This run uses the IHP SG13G2 PDK with a modified .lib file. The gates' delay, capacitance and power values were changed, so the results differ from those of the original IHP SG13G2. The other PDK files (.lef, .gds, wire RC) are unchanged.

File: config.mk
export PLATFORM = ihp-sg13g2
export DESIGN_NAME = cache_line_fill_ctrl
export DESIGN_NICKNAME = d
export VERILOG_FILES = /design/src/rtl/cache_line_fill_ctrl.sv
export SDC_FILE = /design/constraint.sdc
export NUM_CORES = 1
export LEC_CHECK = 0
export BUFFER_PORTS_ARGS = -buffer_cell sg13g2_buf_2
export CAP_MARGIN = 20
export CORE_UTILIZATION = 47
export CTS_BUF_LIST = sg13g2_buf_2
export DETAILED_ROUTE_END_ITERATION = 8
export HOLD_SLACK_MARGIN = 0.12
export LIB_FILES = /design/modified/sg13g2_stdcell_typ_1p20V_25C.lib
export PLACE_DENSITY_LB_ADDON = 0.08
export SETUP_SLACK_MARGIN = 0.5
export SLEW_MARGIN = 10
export SYNTH_ARGS = -nofsm -noshare
export SYNTH_HDL_FRONTEND = slang
export SYNTH_SLANG_ARGS = --single-unit
File: constraint.sdc
create_clock -name clk -period 1.45 [get_ports clk]
set_input_delay 0.145 -clock clk [delete_from_list [all_inputs] [get_ports clk]]
set_output_delay 0.145 -clock clk [all_outputs]
set_load 0.03 [all_outputs]
File: src/rtl/cache_line_fill_ctrl.sv
// Miss-fill controller: fetches a cache line as pipelined word reads, writes the data
// array as words return, forwards the missed word early, then writes the tag.
module cache_line_fill_ctrl #(
    parameter int ADDR_W     = 16,
    parameter int DATA_W     = 16,
    parameter int LINE_BYTES = 16,
    parameter int WORD_BYTES = 2,
    parameter int MAX_OUT    = 4,
    parameter int CRIT_FIRST = 1,
    localparam int WORDS     = LINE_BYTES / WORD_BYTES,
    localparam int IDX_W     = $clog2(WORDS)
) (
    input  logic              clk,
    input  logic              rst_n,
    input  logic              miss_detected,
    input  logic [ADDR_W-1:0] miss_address,
    output logic              fsm_busy,
    output logic              mem_req,
    output logic [ADDR_W-1:0] memory_address,
    input  logic [DATA_W-1:0] memory_data,
    input  logic              memory_data_valid,
    output logic              write_data_array,
    output logic [IDX_W-1:0]  write_word_sel,
    output logic              write_tag_array,
    output logic              crit_valid,
    output logic [DATA_W-1:0] crit_data,
    output logic              fill_done
);
    localparam int OFF_B = $clog2(LINE_BYTES);
    localparam int WRD_B = $clog2(WORD_BYTES);
    localparam int OUT_W = $clog2(MAX_OUT + 1);
    localparam logic [IDX_W-1:0] LAST    = IDX_W'(WORDS - 1);
    localparam logic [OUT_W-1:0] OUT_MAX = OUT_W'(MAX_OUT);

    typedef enum logic [1:0] {IDLE, REQ, WAIT, DONE} state_t;

    state_t                   state, state_nxt;
    logic [ADDR_W-OFF_B-1:0]  base_q;
    logic [IDX_W-1:0]         crit_q, iss_cnt, rsp_cnt, rot, iss_idx, rsp_idx;
    logic [OUT_W-1:0]         out_cnt;
    logic [DATA_W-1:0]        crit_data_q;
    logic                     capture, accept, crit_hit;

    // Byte-within-word bits never select anything.
    if (WRD_B > 0) begin : g_lsb
        logic unused_lsb;
        assign unused_lsb = ^miss_address[WRD_B-1:0];
    end

    assign rot     = (CRIT_FIRST != 0) ? crit_q : '0;
    assign iss_idx = iss_cnt + rot;
    assign rsp_idx = rsp_cnt + rot;

    always_ff @(posedge clk or negedge rst_n) begin
        if (!rst_n) state <= IDLE;
        else        state <= state_nxt;
    end

    always_comb begin
        state_nxt = state;
        case (state)
            IDLE: if (miss_detected) state_nxt = REQ;
            REQ:  if (mem_req && iss_cnt == LAST)
                      state_nxt = (accept && rsp_cnt == LAST) ? DONE : WAIT;
            WAIT: if (accept && rsp_cnt == LAST) state_nxt = DONE;
            DONE: state_nxt = IDLE;
            default: state_nxt = IDLE;
        endcase
    end

    always_comb begin
        capture          = (state == IDLE) && miss_detected;
        fsm_busy         = (state != IDLE) || miss_detected;
        accept           = memory_data_valid && (state == REQ || state == WAIT);
        // A response retiring this cycle frees its slot for a same-cycle request.
        mem_req          = (state == REQ) && ((out_cnt < OUT_MAX) || accept);
        memory_address   = mem_req ? (ADDR_W'({base_q, iss_idx}) << WRD_B) : '0;
        write_data_array = accept;
        write_word_sel   = accept ? rsp_idx : '0;
        crit_hit         = accept && (rsp_idx == crit_q);
        crit_valid       = crit_hit;
        crit_data        = crit_hit ? memory_data : crit_data_q;
        write_tag_array  = (state == DONE);
        fill_done        = (state == DONE);
    end

    always_ff @(posedge clk or negedge rst_n) begin
        if (!rst_n) begin
            base_q      <= '0;
            crit_q      <= '0;
            iss_cnt     <= '0;
            rsp_cnt     <= '0;
            out_cnt     <= '0;
            crit_data_q <= '0;
        end else begin
            if (capture) begin
                base_q  <= miss_address[ADDR_W-1:OFF_B];
                crit_q  <= miss_address[OFF_B-1:WRD_B];
                iss_cnt <= '0;
                rsp_cnt <= '0;
                out_cnt <= '0;
            end else begin
                if (mem_req) iss_cnt <= iss_cnt + IDX_W'(1);
                if (accept)  rsp_cnt <= rsp_cnt + IDX_W'(1);
                case ({mem_req, accept})
                    2'b10:   out_cnt <= out_cnt + OUT_W'(1);
                    2'b01:   out_cnt <= out_cnt - OUT_W'(1);
                    default: out_cnt <= out_cnt;
                endcase
            end
            if (crit_hit) crit_data_q <= memory_data;
        end
    end
endmodule
File: ihp-sg13g2_excerpts/config.mk
# Some lines of ihp-sg13g2/config.mk
# A value set with ?= is a default, which the design's own settings replace.
export DONT_USE_CELLS += \
sg13g2_lgcp_1 \
sg13g2_sighold \
sg13g2_slgcp_1 \
sg13g2_dfrbp_2
export CORE_MARGIN ?= 17.5
export PLACE_DENSITY ?= 0.65
export MIN_ROUTING_LAYER    ?= Metal2
export MAX_ROUTING_LAYER    ?= Metal5
File: ihp-sg13g2_excerpts/tech.lef
# Some lines of ihp-sg13g2/lef/sg13g2_tech.lef
LAYER Metal2
  TYPE ROUTING ;
  DIRECTION VERTICAL ;
  PITCH 0.48 ;
  WIDTH 0.20 ;
END Metal2
LAYER Metal3
  TYPE ROUTING ;
  DIRECTION HORIZONTAL ;
  PITCH 0.42 ;
  WIDTH 0.20 ;
END Metal3
LAYER Metal4
  TYPE ROUTING ;
  DIRECTION VERTICAL ;
  PITCH 0.48 ;
  WIDTH 0.20 ;
END Metal4
LAYER Metal5
  TYPE ROUTING ;
  DIRECTION HORIZONTAL ;
  PITCH 0.42 ;
  WIDTH 0.20 ;
END Metal5
# Some lines of ihp-sg13g2/lef/sg13g2_stdcell.lef
SITE CoreSite
  CLASS CORE ;
  SIZE 0.48 BY 3.78 ;
END CoreSite
File: ihp-sg13g2_excerpts/setRC.tcl
# Some lines of ihp-sg13g2/setRC.tcl
# Resistance in kohm and capacitance in pF, per um of wire. Final timing uses extracted values instead.
set_layer_rc -layer Metal2 -resistance 2.53519E-03 -capacitance 1.69121E-04
set_layer_rc -layer Metal3 -resistance 1.54329E-03 -capacitance 1.82832E-04
set_layer_rc -layer Metal4 -resistance 6.31424E-04 -capacitance 1.66454E-04
set_layer_rc -layer Metal5 -resistance 6.84051E-04 -capacitance 8.57431E-05
set_wire_rc -signal -resistance 2.07259E-03 -capacitance 1.73072E-04
set_wire_rc -clock -resistance 2.48603E-03 -capacitance 1.44812E-04
File: ihp-sg13g2_excerpts/modified/cells.lib
/* modified .lib: these are not the original PDK's values */
/* Excerpt of the modified library that the flow read. It holds, for a selection of cell families,
   the type with the most total area after synthesis. It also covers part of the worst setup path
   after synthesis. Some of that path's arcs have their delay table, with only the index points near
   the path's slews and loads. Of an arc's conditions, only those that set its delay on the path are
   kept. The other tables are samples, cut to their first index points. Everything else is left out.
   */
/* /design/modified/sg13g2_stdcell_typ_1p20V_25C.lib (modified) */
library (sg13g2_stdcell_typ_1p20V_25C) {
  delay_model : table_lookup;
  capacitive_load_unit (1,pf);
  leakage_power_unit : "1pW";
  time_unit : "1ns";
  voltage_unit : "1V";
  nom_voltage : 1.2;
  power_lut_template (POWER_7x7ds1) {
    variable_1 : input_transition_time;
    variable_2 : total_output_net_capacitance;
  }
  lu_table_template (TIMING_DELAY_7x7ds1) {
    variable_1 : input_net_transition;
    variable_2 : total_output_net_capacitance;
  }
  power_lut_template (passive_POWER_7x1ds1) {
    variable_1 : input_transition_time;
  }
  cell (sg13g2_a21oi_1) {
    area : 9.072;
    cell_leakage_power : 95.0159;
    pin (Y) {
      direction : "output";
      function : "!((A1*A2)+B1)";
      timing () {
        related_pin : "A1";
        timing_sense : negative_unate;
        timing_type : combinational;
        cell_rise (TIMING_DELAY_7x7ds1) {
          index_1 ("0.0186, 0.0966");
          index_2 ("0.001, 0.0234, 0.039");
          values ( \
            "0.0680198, 0.259119, 0.389667", \
            "0.105339, 0.306185, 0.437348" \
          );
        }
      }
    }
    pin (A1) {
      direction : "input";
      capacitance : 0.00259197;
    }
    pin (A2) {
      direction : "input";
      capacitance : 0.00262256;
    }
    pin (B1) {
      direction : "input";
      capacitance : 0.00247533;
    }
  }
  cell (sg13g2_and2_1) {
    area : 9.072;
    cell_leakage_power : 108.712;
    pin (X) {
      direction : "output";
      function : "(A*B)";
      timing () {
        related_pin : "A";
        timing_sense : positive_unate;
        timing_type : combinational;
        cell_rise (TIMING_DELAY_7x7ds1) {
          index_1 ("0.0186, 0.0966");
          index_2 ("0.001, 0.0234, 0.039");
          values ( \
            "0.0828719, 0.168853, 0.223481", \
            "0.123109, 0.210306, 0.26484" \
          );
        }
      }
    }
    pin (A) {
      direction : "input";
      capacitance : 0.00216118;
    }
    pin (B) {
      direction : "input";
      capacitance : 0.0021557;
    }
  }
  cell (sg13g2_buf_16) {
    area : 45.36;
    pin (X) {
      direction : "output";
      function : "A";
      timing () {
        related_pin : "A";
        timing_sense : positive_unate;
        timing_type : combinational;
        cell_fall (TIMING_DELAY_7x7ds1) {
          index_1 ("0.0186, 0.0966");
          index_2 ("0.001, 0.3744, 0.624");
          values ( \
            "0.0877408, 0.180088, 0.229784", \
            "0.139218, 0.233364, 0.282937" \
          );
        }
      }
    }
    pin (A) {
      direction : "input";
      capacitance : 0.0153449;
    }
  }
  cell (sg13g2_buf_8) {
    area : 23.5872;
    cell_leakage_power : 644.202;
    pin (X) {
      direction : "output";
      function : "A";
    }
    pin (A) {
      direction : "input";
      capacitance : 0.0077092;
    }
  }
  cell (sg13g2_dfrbpq_1) {
    area : 48.9888;
    cell_leakage_power : 561.568;
    pin (Q) {
      direction : "output";
      function : "IQ";
      timing () {
        related_pin : "CLK";
        timing_sense : non_unate;
        timing_type : rising_edge;
        cell_rise (TIMING_DELAY_7x7ds1) {
          index_1 ("0.0186, 0.0966");
          index_2 ("0.001, 0.0234, 0.039");
          values ( \
            "0.24072, 0.341196, 0.407903", \
            "0.29858, 0.399941, 0.466826" \
          );
        }
      }
    }
    pin (CLK) {
      direction : "input";
      capacitance : 0.00229883;
      internal_power () {
        rise_power (passive_POWER_7x1ds1) {
          index_1 ("0.0186, 0.0966");
          values ( \
            "0.0115991, 0.0111935" \
          );
        }
      }
    }
    pin (D) {
      direction : "input";
      capacitance : 0.00117828;
    }
    pin (RESET_B) {
      direction : "input";
      capacitance : 0.00422193;
    }
    ff (IQ,IQN) {
      clear : "RESET_B'";
      clocked_on : "CLK";
      next_state : "D";
    }
  }
  cell (sg13g2_inv_1) {
    area : 5.4432;
    cell_leakage_power : 73.0837;
    pin (Y) {
      direction : "output";
      function : "!(A)";
      timing () {
        related_pin : "A";
        timing_sense : negative_unate;
        timing_type : combinational;
        cell_rise (TIMING_DELAY_7x7ds1) {
          index_1 ("0.0186, 0.0966, 0.174");
          index_2 ("0.001, 0.0234, 0.039");
          values ( \
            "0.0191252, 0.0789541, 0.119167", \
            "0.0370451, 0.118462, 0.160278", \
            "0.0459971, 0.149758, 0.19645" \
          );
        }
      }
    }
    pin (A) {
      direction : "input";
      capacitance : 0.00324022;
    }
  }
  cell (sg13g2_mux2_1) {
    area : 18.144;
    cell_leakage_power : 145.34;
    pin (X) {
      direction : "output";
      function : "(!S*A0)+(S*A1)";
      timing () {
        related_pin : "S";
        timing_sense : negative_unate;
        timing_type : combinational;
        when : "(A0 * !A1)";
        cell_rise (TIMING_DELAY_7x7ds1) {
          index_1 ("0.0186, 0.0966");
          index_2 ("0.0234, 0.039");
          values ( \
            "0.168172, 0.207923", \
            "0.19857, 0.238334" \
          );
        }
      }
      internal_power () {
        related_pin : "S";
        rise_power (POWER_7x7ds1) {
          index_1 ("0.0186, 0.0966");
          index_2 ("0.001, 0.0234, 0.039");
          values ( \
            "0.00943984, 0.00983566, 0.00986426", \
            "0.00934485, 0.0097206, 0.00978134" \
          );
        }
      }
    }
    pin (A0) {
      direction : "input";
      capacitance : 0.00261372;
    }
    pin (A1) {
      direction : "input";
      capacitance : 0.00271153;
    }
    pin (S) {
      direction : "input";
      capacitance : 0.00474729;
    }
  }
  cell (sg13g2_nand2_2) {
    area : 10.8864;
    pin (Y) {
      direction : "output";
      function : "!(A*B)";
      timing () {
        related_pin : "B";
        timing_sense : negative_unate;
        timing_type : combinational;
        cell_fall (TIMING_DELAY_7x7ds1) {
          index_1 ("0.0966, 0.174, 0.3294");
          index_2 ("0.001, 0.0468");
          values ( \
            "0.0757093, 0.224602", \
            "0.0933587, 0.266248", \
            "0.115418, 0.334621" \
          );
        }
      }
    }
    pin (A) {
      direction : "input";
      capacitance : 0.00452921;
    }
    pin (B) {
      direction : "input";
      capacitance : 0.00462764;
    }
  }
  cell (sg13g2_nand3_1) {
    area : 9.072;
    cell_leakage_power : 54.9264;
    pin (Y) {
      direction : "output";
      function : "!(A*B*C)";
    }
    pin (A) {
      direction : "input";
      capacitance : 0.00233261;
    }
    pin (B) {
      direction : "input";
      capacitance : 0.00243769;
    }
    pin (C) {
      direction : "input";
      capacitance : 0.00241313;
    }
  }
  cell (sg13g2_nor2_1) {
    area : 7.2576;
    cell_leakage_power : 43.9495;
    pin (Y) {
      direction : "output";
      function : "!(A+B)";
      timing () {
        related_pin : "A";
        timing_sense : negative_unate;
        timing_type : combinational;
        cell_rise (TIMING_DELAY_7x7ds1) {
          index_1 ("0.0186, 0.0966, 0.174");
          index_2 ("0.001, 0.0234, 0.039");
          values ( \
            "0.0352362, 0.14525, 0.220665", \
            "0.0551129, 0.171394, 0.247062", \
            "0.0659131, 0.194205, 0.270838" \
          );
        }
      }
    }
    pin (A) {
      direction : "input";
      capacitance : 0.00249336;
    }
    pin (B) {
      direction : "input";
      capacitance : 0.00239363;
    }
  }
  cell (sg13g2_o21ai_1) {
    area : 9.072;
    cell_leakage_power : 92.4472;
    pin (Y) {
      direction : "output";
      function : "!((A1+A2)*B1)";
      timing () {
        related_pin : "A1";
        timing_sense : negative_unate;
        timing_type : combinational;
        cell_rise (TIMING_DELAY_7x7ds1) {
          index_1 ("0.0186, 0.0966, 0.174");
          index_2 ("0.001, 0.0234");
          values ( \
            "0.0688467, 0.230336", \
            "0.0982087, 0.263713", \
            "0.117301, 0.292278" \
          );
        }
      }
    }
    pin (A1) {
      direction : "input";
      capacitance : 0.00279839;
    }
    pin (A2) {
      direction : "input";
      capacitance : 0.0027727;
    }
    pin (B1) {
      direction : "input";
      capacitance : 0.00266399;
    }
  }
  cell (sg13g2_or4_1) {
    area : 14.5152;
    cell_leakage_power : 98.0461;
    pin (X) {
      direction : "output";
      function : "(A+B+C+D)";
      timing () {
        related_pin : "D";
        timing_sense : positive_unate;
        timing_type : combinational;
        cell_fall (TIMING_DELAY_7x7ds1) {
          index_1 ("0.0186, 0.0966");
          index_2 ("0.001, 0.0234");
          values ( \
            "0.178711, 0.288848", \
            "0.211552, 0.322138" \
          );
        }
      }
    }
    pin (A) {
      direction : "input";
      capacitance : 0.00199264;
    }
    pin (B) {
      direction : "input";
      capacitance : 0.00192281;
    }
    pin (C) {
      direction : "input";
      capacitance : 0.00189758;
    }
    pin (D) {
      direction : "input";
      capacitance : 0.00183436;
    }
  }
  cell (sg13g2_tielo) {
    area : 7.2576;
    cell_leakage_power : 52.0632;
    pin (L_LO) {
      direction : "output";
      function : "0";
    }
  }
  cell (sg13g2_xnor2_1) {
    area : 14.5152;
    cell_leakage_power : 153.866;
    pin (Y) {
      direction : "output";
      function : "!(A^B)";
      internal_power () {
        related_pin : "B";
        rise_power (POWER_7x7ds1) {
          index_1 ("0.0186, 0.0966, 0.174");
          index_2 ("0.001, 0.0234");
          values ( \
            "0.00692055, 0.00689179", \
            "0.0066272, 0.00676435", \
            "0.00663205, 0.00677648" \
          );
        }
      }
    }
    pin (A) {
      direction : "input";
      capacitance : 0.00539692;
    }
    pin (B) {
      direction : "input";
      capacitance : 0.00488478;
    }
  }
  cell (sg13g2_xor2_1) {
    area : 14.5152;
    pin (X) {
      direction : "output";
      function : "(A^B)";
      timing () {
        related_pin : "B";
        timing_sense : positive_unate;
        timing_type : combinational;
        when : "!A";
        cell_rise (TIMING_DELAY_7x7ds1) {
          index_1 ("0.0186, 0.0966");
          index_2 ("0.001, 0.0234, 0.039");
          values ( \
            "0.0913277, 0.248083, 0.356505", \
            "0.129535, 0.28894, 0.39828" \
          );
        }
      }
    }
    pin (A) {
      direction : "input";
      capacitance : 0.00551546;
    }
    pin (B) {
      direction : "input";
      capacitance : 0.00493019;
    }
  }
}
# results with the modified .lib
Word-level counts from Yosys, hierarchy flattened
Cells that the tools add are included.

Flip-flop bits (word level): 42. Word-level logic and storage cells: 54. Output and inout bits: 41.

$add $sub $neg: 6. Equal/unequal tests: 11. Reduce and logical (&&, ||, !) cells: 15. $lt $le $gt $ge: 1. Mux-type cells: 14.

Operator list (count): 16-bit 2-to-1 mux (2); 3-bit 2-to-1 mux (6); 3-bit by 1-bit adder with 3-bit output (second input constant) (3); 2-bit case mux with 4 select lines (1); 3-bit adder (2); 2-bit equality test (second input constant) (3); 3-bit equality test (second input constant) (2); 1-bit logical AND (6); 2-bit 2-to-1 mux (3); 2-bit inequality test (second input constant) (3); 3-bit case mux with 2 select lines (1); 2-bit nonzero test (3); 2-bit by 1-bit equality test with 1-bit output (second input constant) (2); 3-bit equality test (1); 1-bit logical OR (3); 3-bit < comparator (second input constant) (1); 3-bit AND reduction (1); 3-bit nonzero test (1); 3-bit by 1-bit subtractor with 3-bit output (second input constant) (1); 2-bit logical NOT (1); 1-bit 2-to-1 mux (1).

Longest topological paths before layout
Depth after elaboration: 8. Gate-level depth with buffers: 7.

Worst setup path after synthesis
No wires, ideal clock.

Path kind: reg-to-reg. Start: reg state[0]. End: reg crit_data_q[10]. Stages on the path, launching flop included: 8. Setup slack: -149 ps. Required time: 1219 ps. Clock period less this slack: 1599 ps. Arrival: 1368 ps. Setup time: 231 ps. Buffers on the path: 3. Cells stage by stage: dfrbpq_1 buf_8 xor2_1 nand2_2 or4_1 buf_8 buf_16 mux2_1.

Word-level cells in the longest chain between the ends: 5. Elaborated cells on any way between the ends: 6.

RTL lines: from (decl) (line 37) `state_t state, state_nxt;`; from (signal assigned) (line 56) `else state <= state_nxt;`; 2-bit by 1-bit equality test with 1-bit output / 2-bit equality test (equally long branches) (line 74) `accept = memory_data_valid && (state == REQ || state == WAIT);`; 1-bit logical OR * (line 74); 1-bit logical AND * (line 74); 1-bit logical AND * (line 80) `crit_hit = accept && (rsp_idx == crit_q);`; 16-bit 2-to-1 mux *; via crit_data[10] (line 26) `output logic [DATA_W-1:0] crit_data,`; to (signal assigned) (line 111) `if (crit_hit) crit_data_q <= memory_data;`; to (decl) (line 41) `logic [DATA_W-1:0] crit_data_q;`.

Mark *: on every way through the listed nets, which the timed path passes. The rest lies on a longest branch. A chain may end at the register's enable or synchronous reset.

Worst setup path in the final report
Start: reg state[0]. End: out crit_data[11].

Word-level cells in the longest chain between the ends: 5. Elaborated cells on any way between the ends: 6.

RTL lines: 2-bit by 1-bit equality test with 1-bit output / 2-bit equality test (equally long branches) (line 74); 1-bit logical OR * (line 74); 1-bit logical AND * (line 74); 1-bit logical AND * (line 80); 16-bit 2-to-1 mux * (line 82) `crit_data = crit_hit ? memory_data : crit_data_q;`; to (decl) (line 26).

Every way passes the cells marked *; elsewhere a longest branch is shown, timed or not.

The excerpt's cells in the synthesized netlist
Cells by type: dfrbpq_1 (count 42, area of all instances 2057.5 µm²); mux2_1 (count 23, area of all instances 417.3 µm²); xnor2_1 (count 14, area of all instances 203.2 µm²); and2_1 (count 15, area of all instances 136.1 µm²); nor2_1 (count 17, area of all instances 123.4 µm²); buf_8 (count 3, area of all instances 70.8 µm²); nand3_1 (count 7, area of all instances 63.5 µm²); inv_1 (count 11, area of all instances 59.9 µm²); xor2_1 (count 4, area of all instances 58.1 µm²); o21ai_1 (count 6, area of all instances 54.4 µm²); buf_16 (count 1, area of all instances 45.4 µm²); a21oi_1 (count 4, area of all instances 36.3 µm²); or4_1 (count 1, area of all instances 14.5 µm²); nand2_2 (count 1, area of all instances 10.9 µm²); tielo (count 1, area of all instances 7.3 µm²); types not in the excerpt (12) (count 39, area of all instances 437.3 µm²); all cells (count 189, area of all instances 3795.7 µm²).

Worst setup path after synthesis, arc by arc
No wires, ideal clock.

Path kind: reg-to-reg. Clock arrival at the launching flip-flop: 0.0000 ns.

Arc by arc: dfrbpq_1 (arc CLK -> Q, edge in and out rise -> rise, input transition 0.0000 ns, fanout 1, load capacitance 0.0078 pF, cell delay 0.2575 ns, output arrival 0.2575 ns); buf_8 (arc A -> X, edge in and out rise -> rise, input transition 0.0668 ns, fanout 10, load capacitance 0.0283 pF, cell delay 0.1251 ns, output arrival 0.3827 ns); xor2_1 (arc B -> X, edge in and out rise -> rise, input transition 0.0412 ns, fanout 3, load capacitance 0.0099 pF, cell delay 0.1647 ns, output arrival 0.5474 ns); nand2_2 (arc B -> Y, edge in and out rise -> fall, input transition 0.1340 ns, fanout 5, load capacitance 0.0125 pF, cell delay 0.1245 ns, output arrival 0.6719 ns); or4_1 (arc D -> X, edge in and out fall -> fall, input transition 0.0802 ns, fanout 1, load capacitance 0.0076 pF, cell delay 0.2371 ns, output arrival 0.9090 ns); buf_8 (arc A -> X, edge in and out fall -> fall, input transition 0.0720 ns, fanout 8, load capacitance 0.0480 pF, cell delay 0.1463 ns, output arrival 1.0552 ns); buf_16 (arc A -> X, edge in and out fall -> fall, input transition 0.0485 ns, fanout 10, load capacitance 0.0455 pF, cell delay 0.1186 ns, output arrival 1.1738 ns); mux2_1 (arc S -> X, edge in and out fall -> rise, input transition 0.0353 ns, fanout 2, load capacitance 0.0312 pF, cell delay 0.1945 ns, output arrival 1.3683 ns).

Arrival: 1.3683 ns. Required time: 1.2190 ns. Setup slack: -0.1493 ns.

# results with the modified .lib
==> metrics <==
status complete, but fails checks; failing checks setup timing; Die H 125 um; Final Hold Viols 0; worst vdd ir 0.00600 V; period utilization 129%; ANT cells 0; dpl ws -0.0523 ns; # setup viols final 50; sequential cell area 2060 um2; Final Non-Filler Cells 340; synthesized flop and latch total 42; syn nets 225; Hold Crit Class primary input to flip-flop; startpoint types flip-flop; number of global-route vias before repair 1865; Tot GR Track Use 7.01%; CP arrival 1.73 ns; Placed Cells 290; fillers 331; Layout area overhead 56.7%; DIE WIDTH 125 um; core area 7760 um2; Well Taps 0; worst relative slew slack 89.9%; P_int 4240 uW; Combinational Power Share 51.4%; CTS H-tree depth 3; Clk Tree Root Cell buf_2; worst hold slack 0.0318 ns; Min-Delay Path Depth 2; Detailed Place HPWL 5.58 mm; Post-DP Area 4700 um2; initial antenna violation count 0; post-route clock skew 0.0121 ns; post-route setup TNS -11.75 ns; max-fanout violation count 0; syn avg cell area 20.1 um2; Post-Route WL 7.73 mm; Worst setup EP type output pin; DR vias/cell 5.11; sequential cell area fraction in the yosys report 54.2%; top cell type's share of synthesized area 54.2%; clock power share 6.0%; Psw 1990 uW; initial core utilization 48.9%; clock sink total 42; R2R cell count 9; Switching Fraction 31.9%; row count 23; worst-margin pin slew 0.253 ns; Top Ports 77; post-route ant nets 0; TritonCTS Buffers 9; largest net degree at the start of global routing 9; Post-Syn Area 3800 um2; Crit Path Category flip-flop to output pin; first-pass GRT wire length 12.0 mm; Starting DRT DRC Count 95; DR WL Metal4 10 um; # port buffers 74; DRC Markers 0; ratio of cells with drive above 1 in the final layout 50.0%; Area contributors post-synth dfrbpq_1, mux2_1, xnor2_1; Finished Cell Area 5950 um2; Synth Warn # 1; area leader, netlist dfrbpq_1; clock edge transition at the registers on the reported setup and hold paths 0.09 ns; NumNets Final 372; Worst Path Required 1.31 ns; wl on Metal2 4.60 mm; sequential power share 42.6%; FMAX 533 MHz; die area 15600 um2; Metal3 WL post-DR 3.12 mm; Max-Cap Viols 0; Min Clock Period, post-route 1.88 ns; TritonCTS clock tree built; global route total overflow 0; Max clock buf depth 2; max-slew violations 0; RSZ-0062 raised after global routing yes; P_leak 0.159 uW; pwr/cell area 1050 nW/um2; latest clock arrival within the worst-skew pair 0.35 ns; wire per inst 22.7 um; critical path peak fanout 8; PnR worst setup slack -0.427 ns; via count 1738; Final GP Congestion 0.493; Post-Syn Instances 189; DRT Pass-1 Iters 4; area of the multi-input gates 1590 um2; Distinct cells, synth 27
==> synth_stat cells (all sizes together) <==
master / instances
nor4: 3
nor3: 4
xnor2: 14
a21o: 2
buf: 14
inv: 11
mux2: 30
or4: 1
and2: 15
nand2: 5
o21ai: 6
a21oi: 4
dfrbpq: 42
nor2b: 2
xor2: 4
nand4: 3
nand3: 7
nand2b: 3
tielo: 1
nor2: 17
a221oi: 1
==> critical path, cell delays in order (launching register included) <==
cell      delay, ns
dfrbpq_2       0.35
xor2_1         0.17
nand2_2        0.10
or4_1          0.27
buf_4          0.19
mux2_2         0.15
buf_2          0.16
==> cell usage in the layout (no fill, tap or decap), types with 11 or more instances in the layout <==
cell type / count
xnor2_1: 14
nor2_2: 11
buf_2: 73
mux2_1: 14
mux2_2: 16
buf_8: 37
buf_1: 32
dlygate4sd3_1: 18
and2_2: 15
dfrbpq_1: 38
==> sequential cells by signal (all words and copies together), names as in the netlist <==
name         flops
crit_data_q     16
iss_cnt          3
base_q          12
out_cnt          3
state            2
crit_q           3
rsp_cnt          3
==> through the flow <==
step           power, uW  utilization, %
2_1_floorplan       4430               -
3_3_place_gp        5060            60.5
3_5_place_dp        5100            60.5
4_1_cts             5990            72.2
5_1_grt             6560            76.6
6_report            6230            76.6
==> final timing paths <==
| path | from | end | slack [ns] |
|---|---|---|---|
| max reg2reg | state[0] | out_cnt[1] | -0.11 |
| min | memory_data[4] | crit_data_q[4] | 0.03 |
| min in group asynchronous | rst_n | crit_q[2] | 0.22 |
| max | state[0] | crit_data[11] | -0.43 |
| max in group asynchronous | rst_n | base_q[3] | 0.75 |
| min reg2reg | base_q[8] | base_q[8] | 0.44 |
==> logic make-up after synthesis <==
kind of cell / synth area share (%)
AO/OA/AOI/OAI: 3.44
XOR/XNOR: 6.88
buffers and inverters: 6.79
flip-flops: 54.2
multiplexers: 14.7
other: 0.191
AND/OR/NAND/NOR: 13.8
==> cell type report <==
class                           count  share of cell area, %
Clock buffer                       15                   2.29
Tie cell                            1                  0.122
Sequential cell                    42                   34.7
Inverter                           11                   1.43
Multi-Input combinational cell    121                   26.8
Timing Repair Buffer              150                   34.6
==> per-layer routing <==
| metal | track usage, % | up-vias | part of all wire [%] |
|---|---|---|---|
| Metal4 | 0 | 0 | 0.13 |
| Metal3 | 10.1 | 4 | 40 |
| Metal5 | 0 | - | 0 |
| Metal2 | 19.2 | 783 | 59 |
| Metal1 | - | 951 | - |
==> what timing repair did <==
action / in CTS / in global routing
hold buffers: 17 / 1
pin swaps: 2 / 12
gates resized for setup: 67 / 38
setup buffers: 5 / 12
gates cloned: 0 / 0
endpoints found under the hold margin: 27 / 16
setup endpoints to repair: 82 / 82
==> power by group through the flow <==
stage	logic (uW)	clock network, uW	registers, uW
global route	3440	434	2690
detailed placement	2430	0	2670
CTS	2970	382	2640
finish	3200	374	2650
floorplan	1820	0	2610
global placement	2400	0	2660
(Power assumes the default switching activity.)
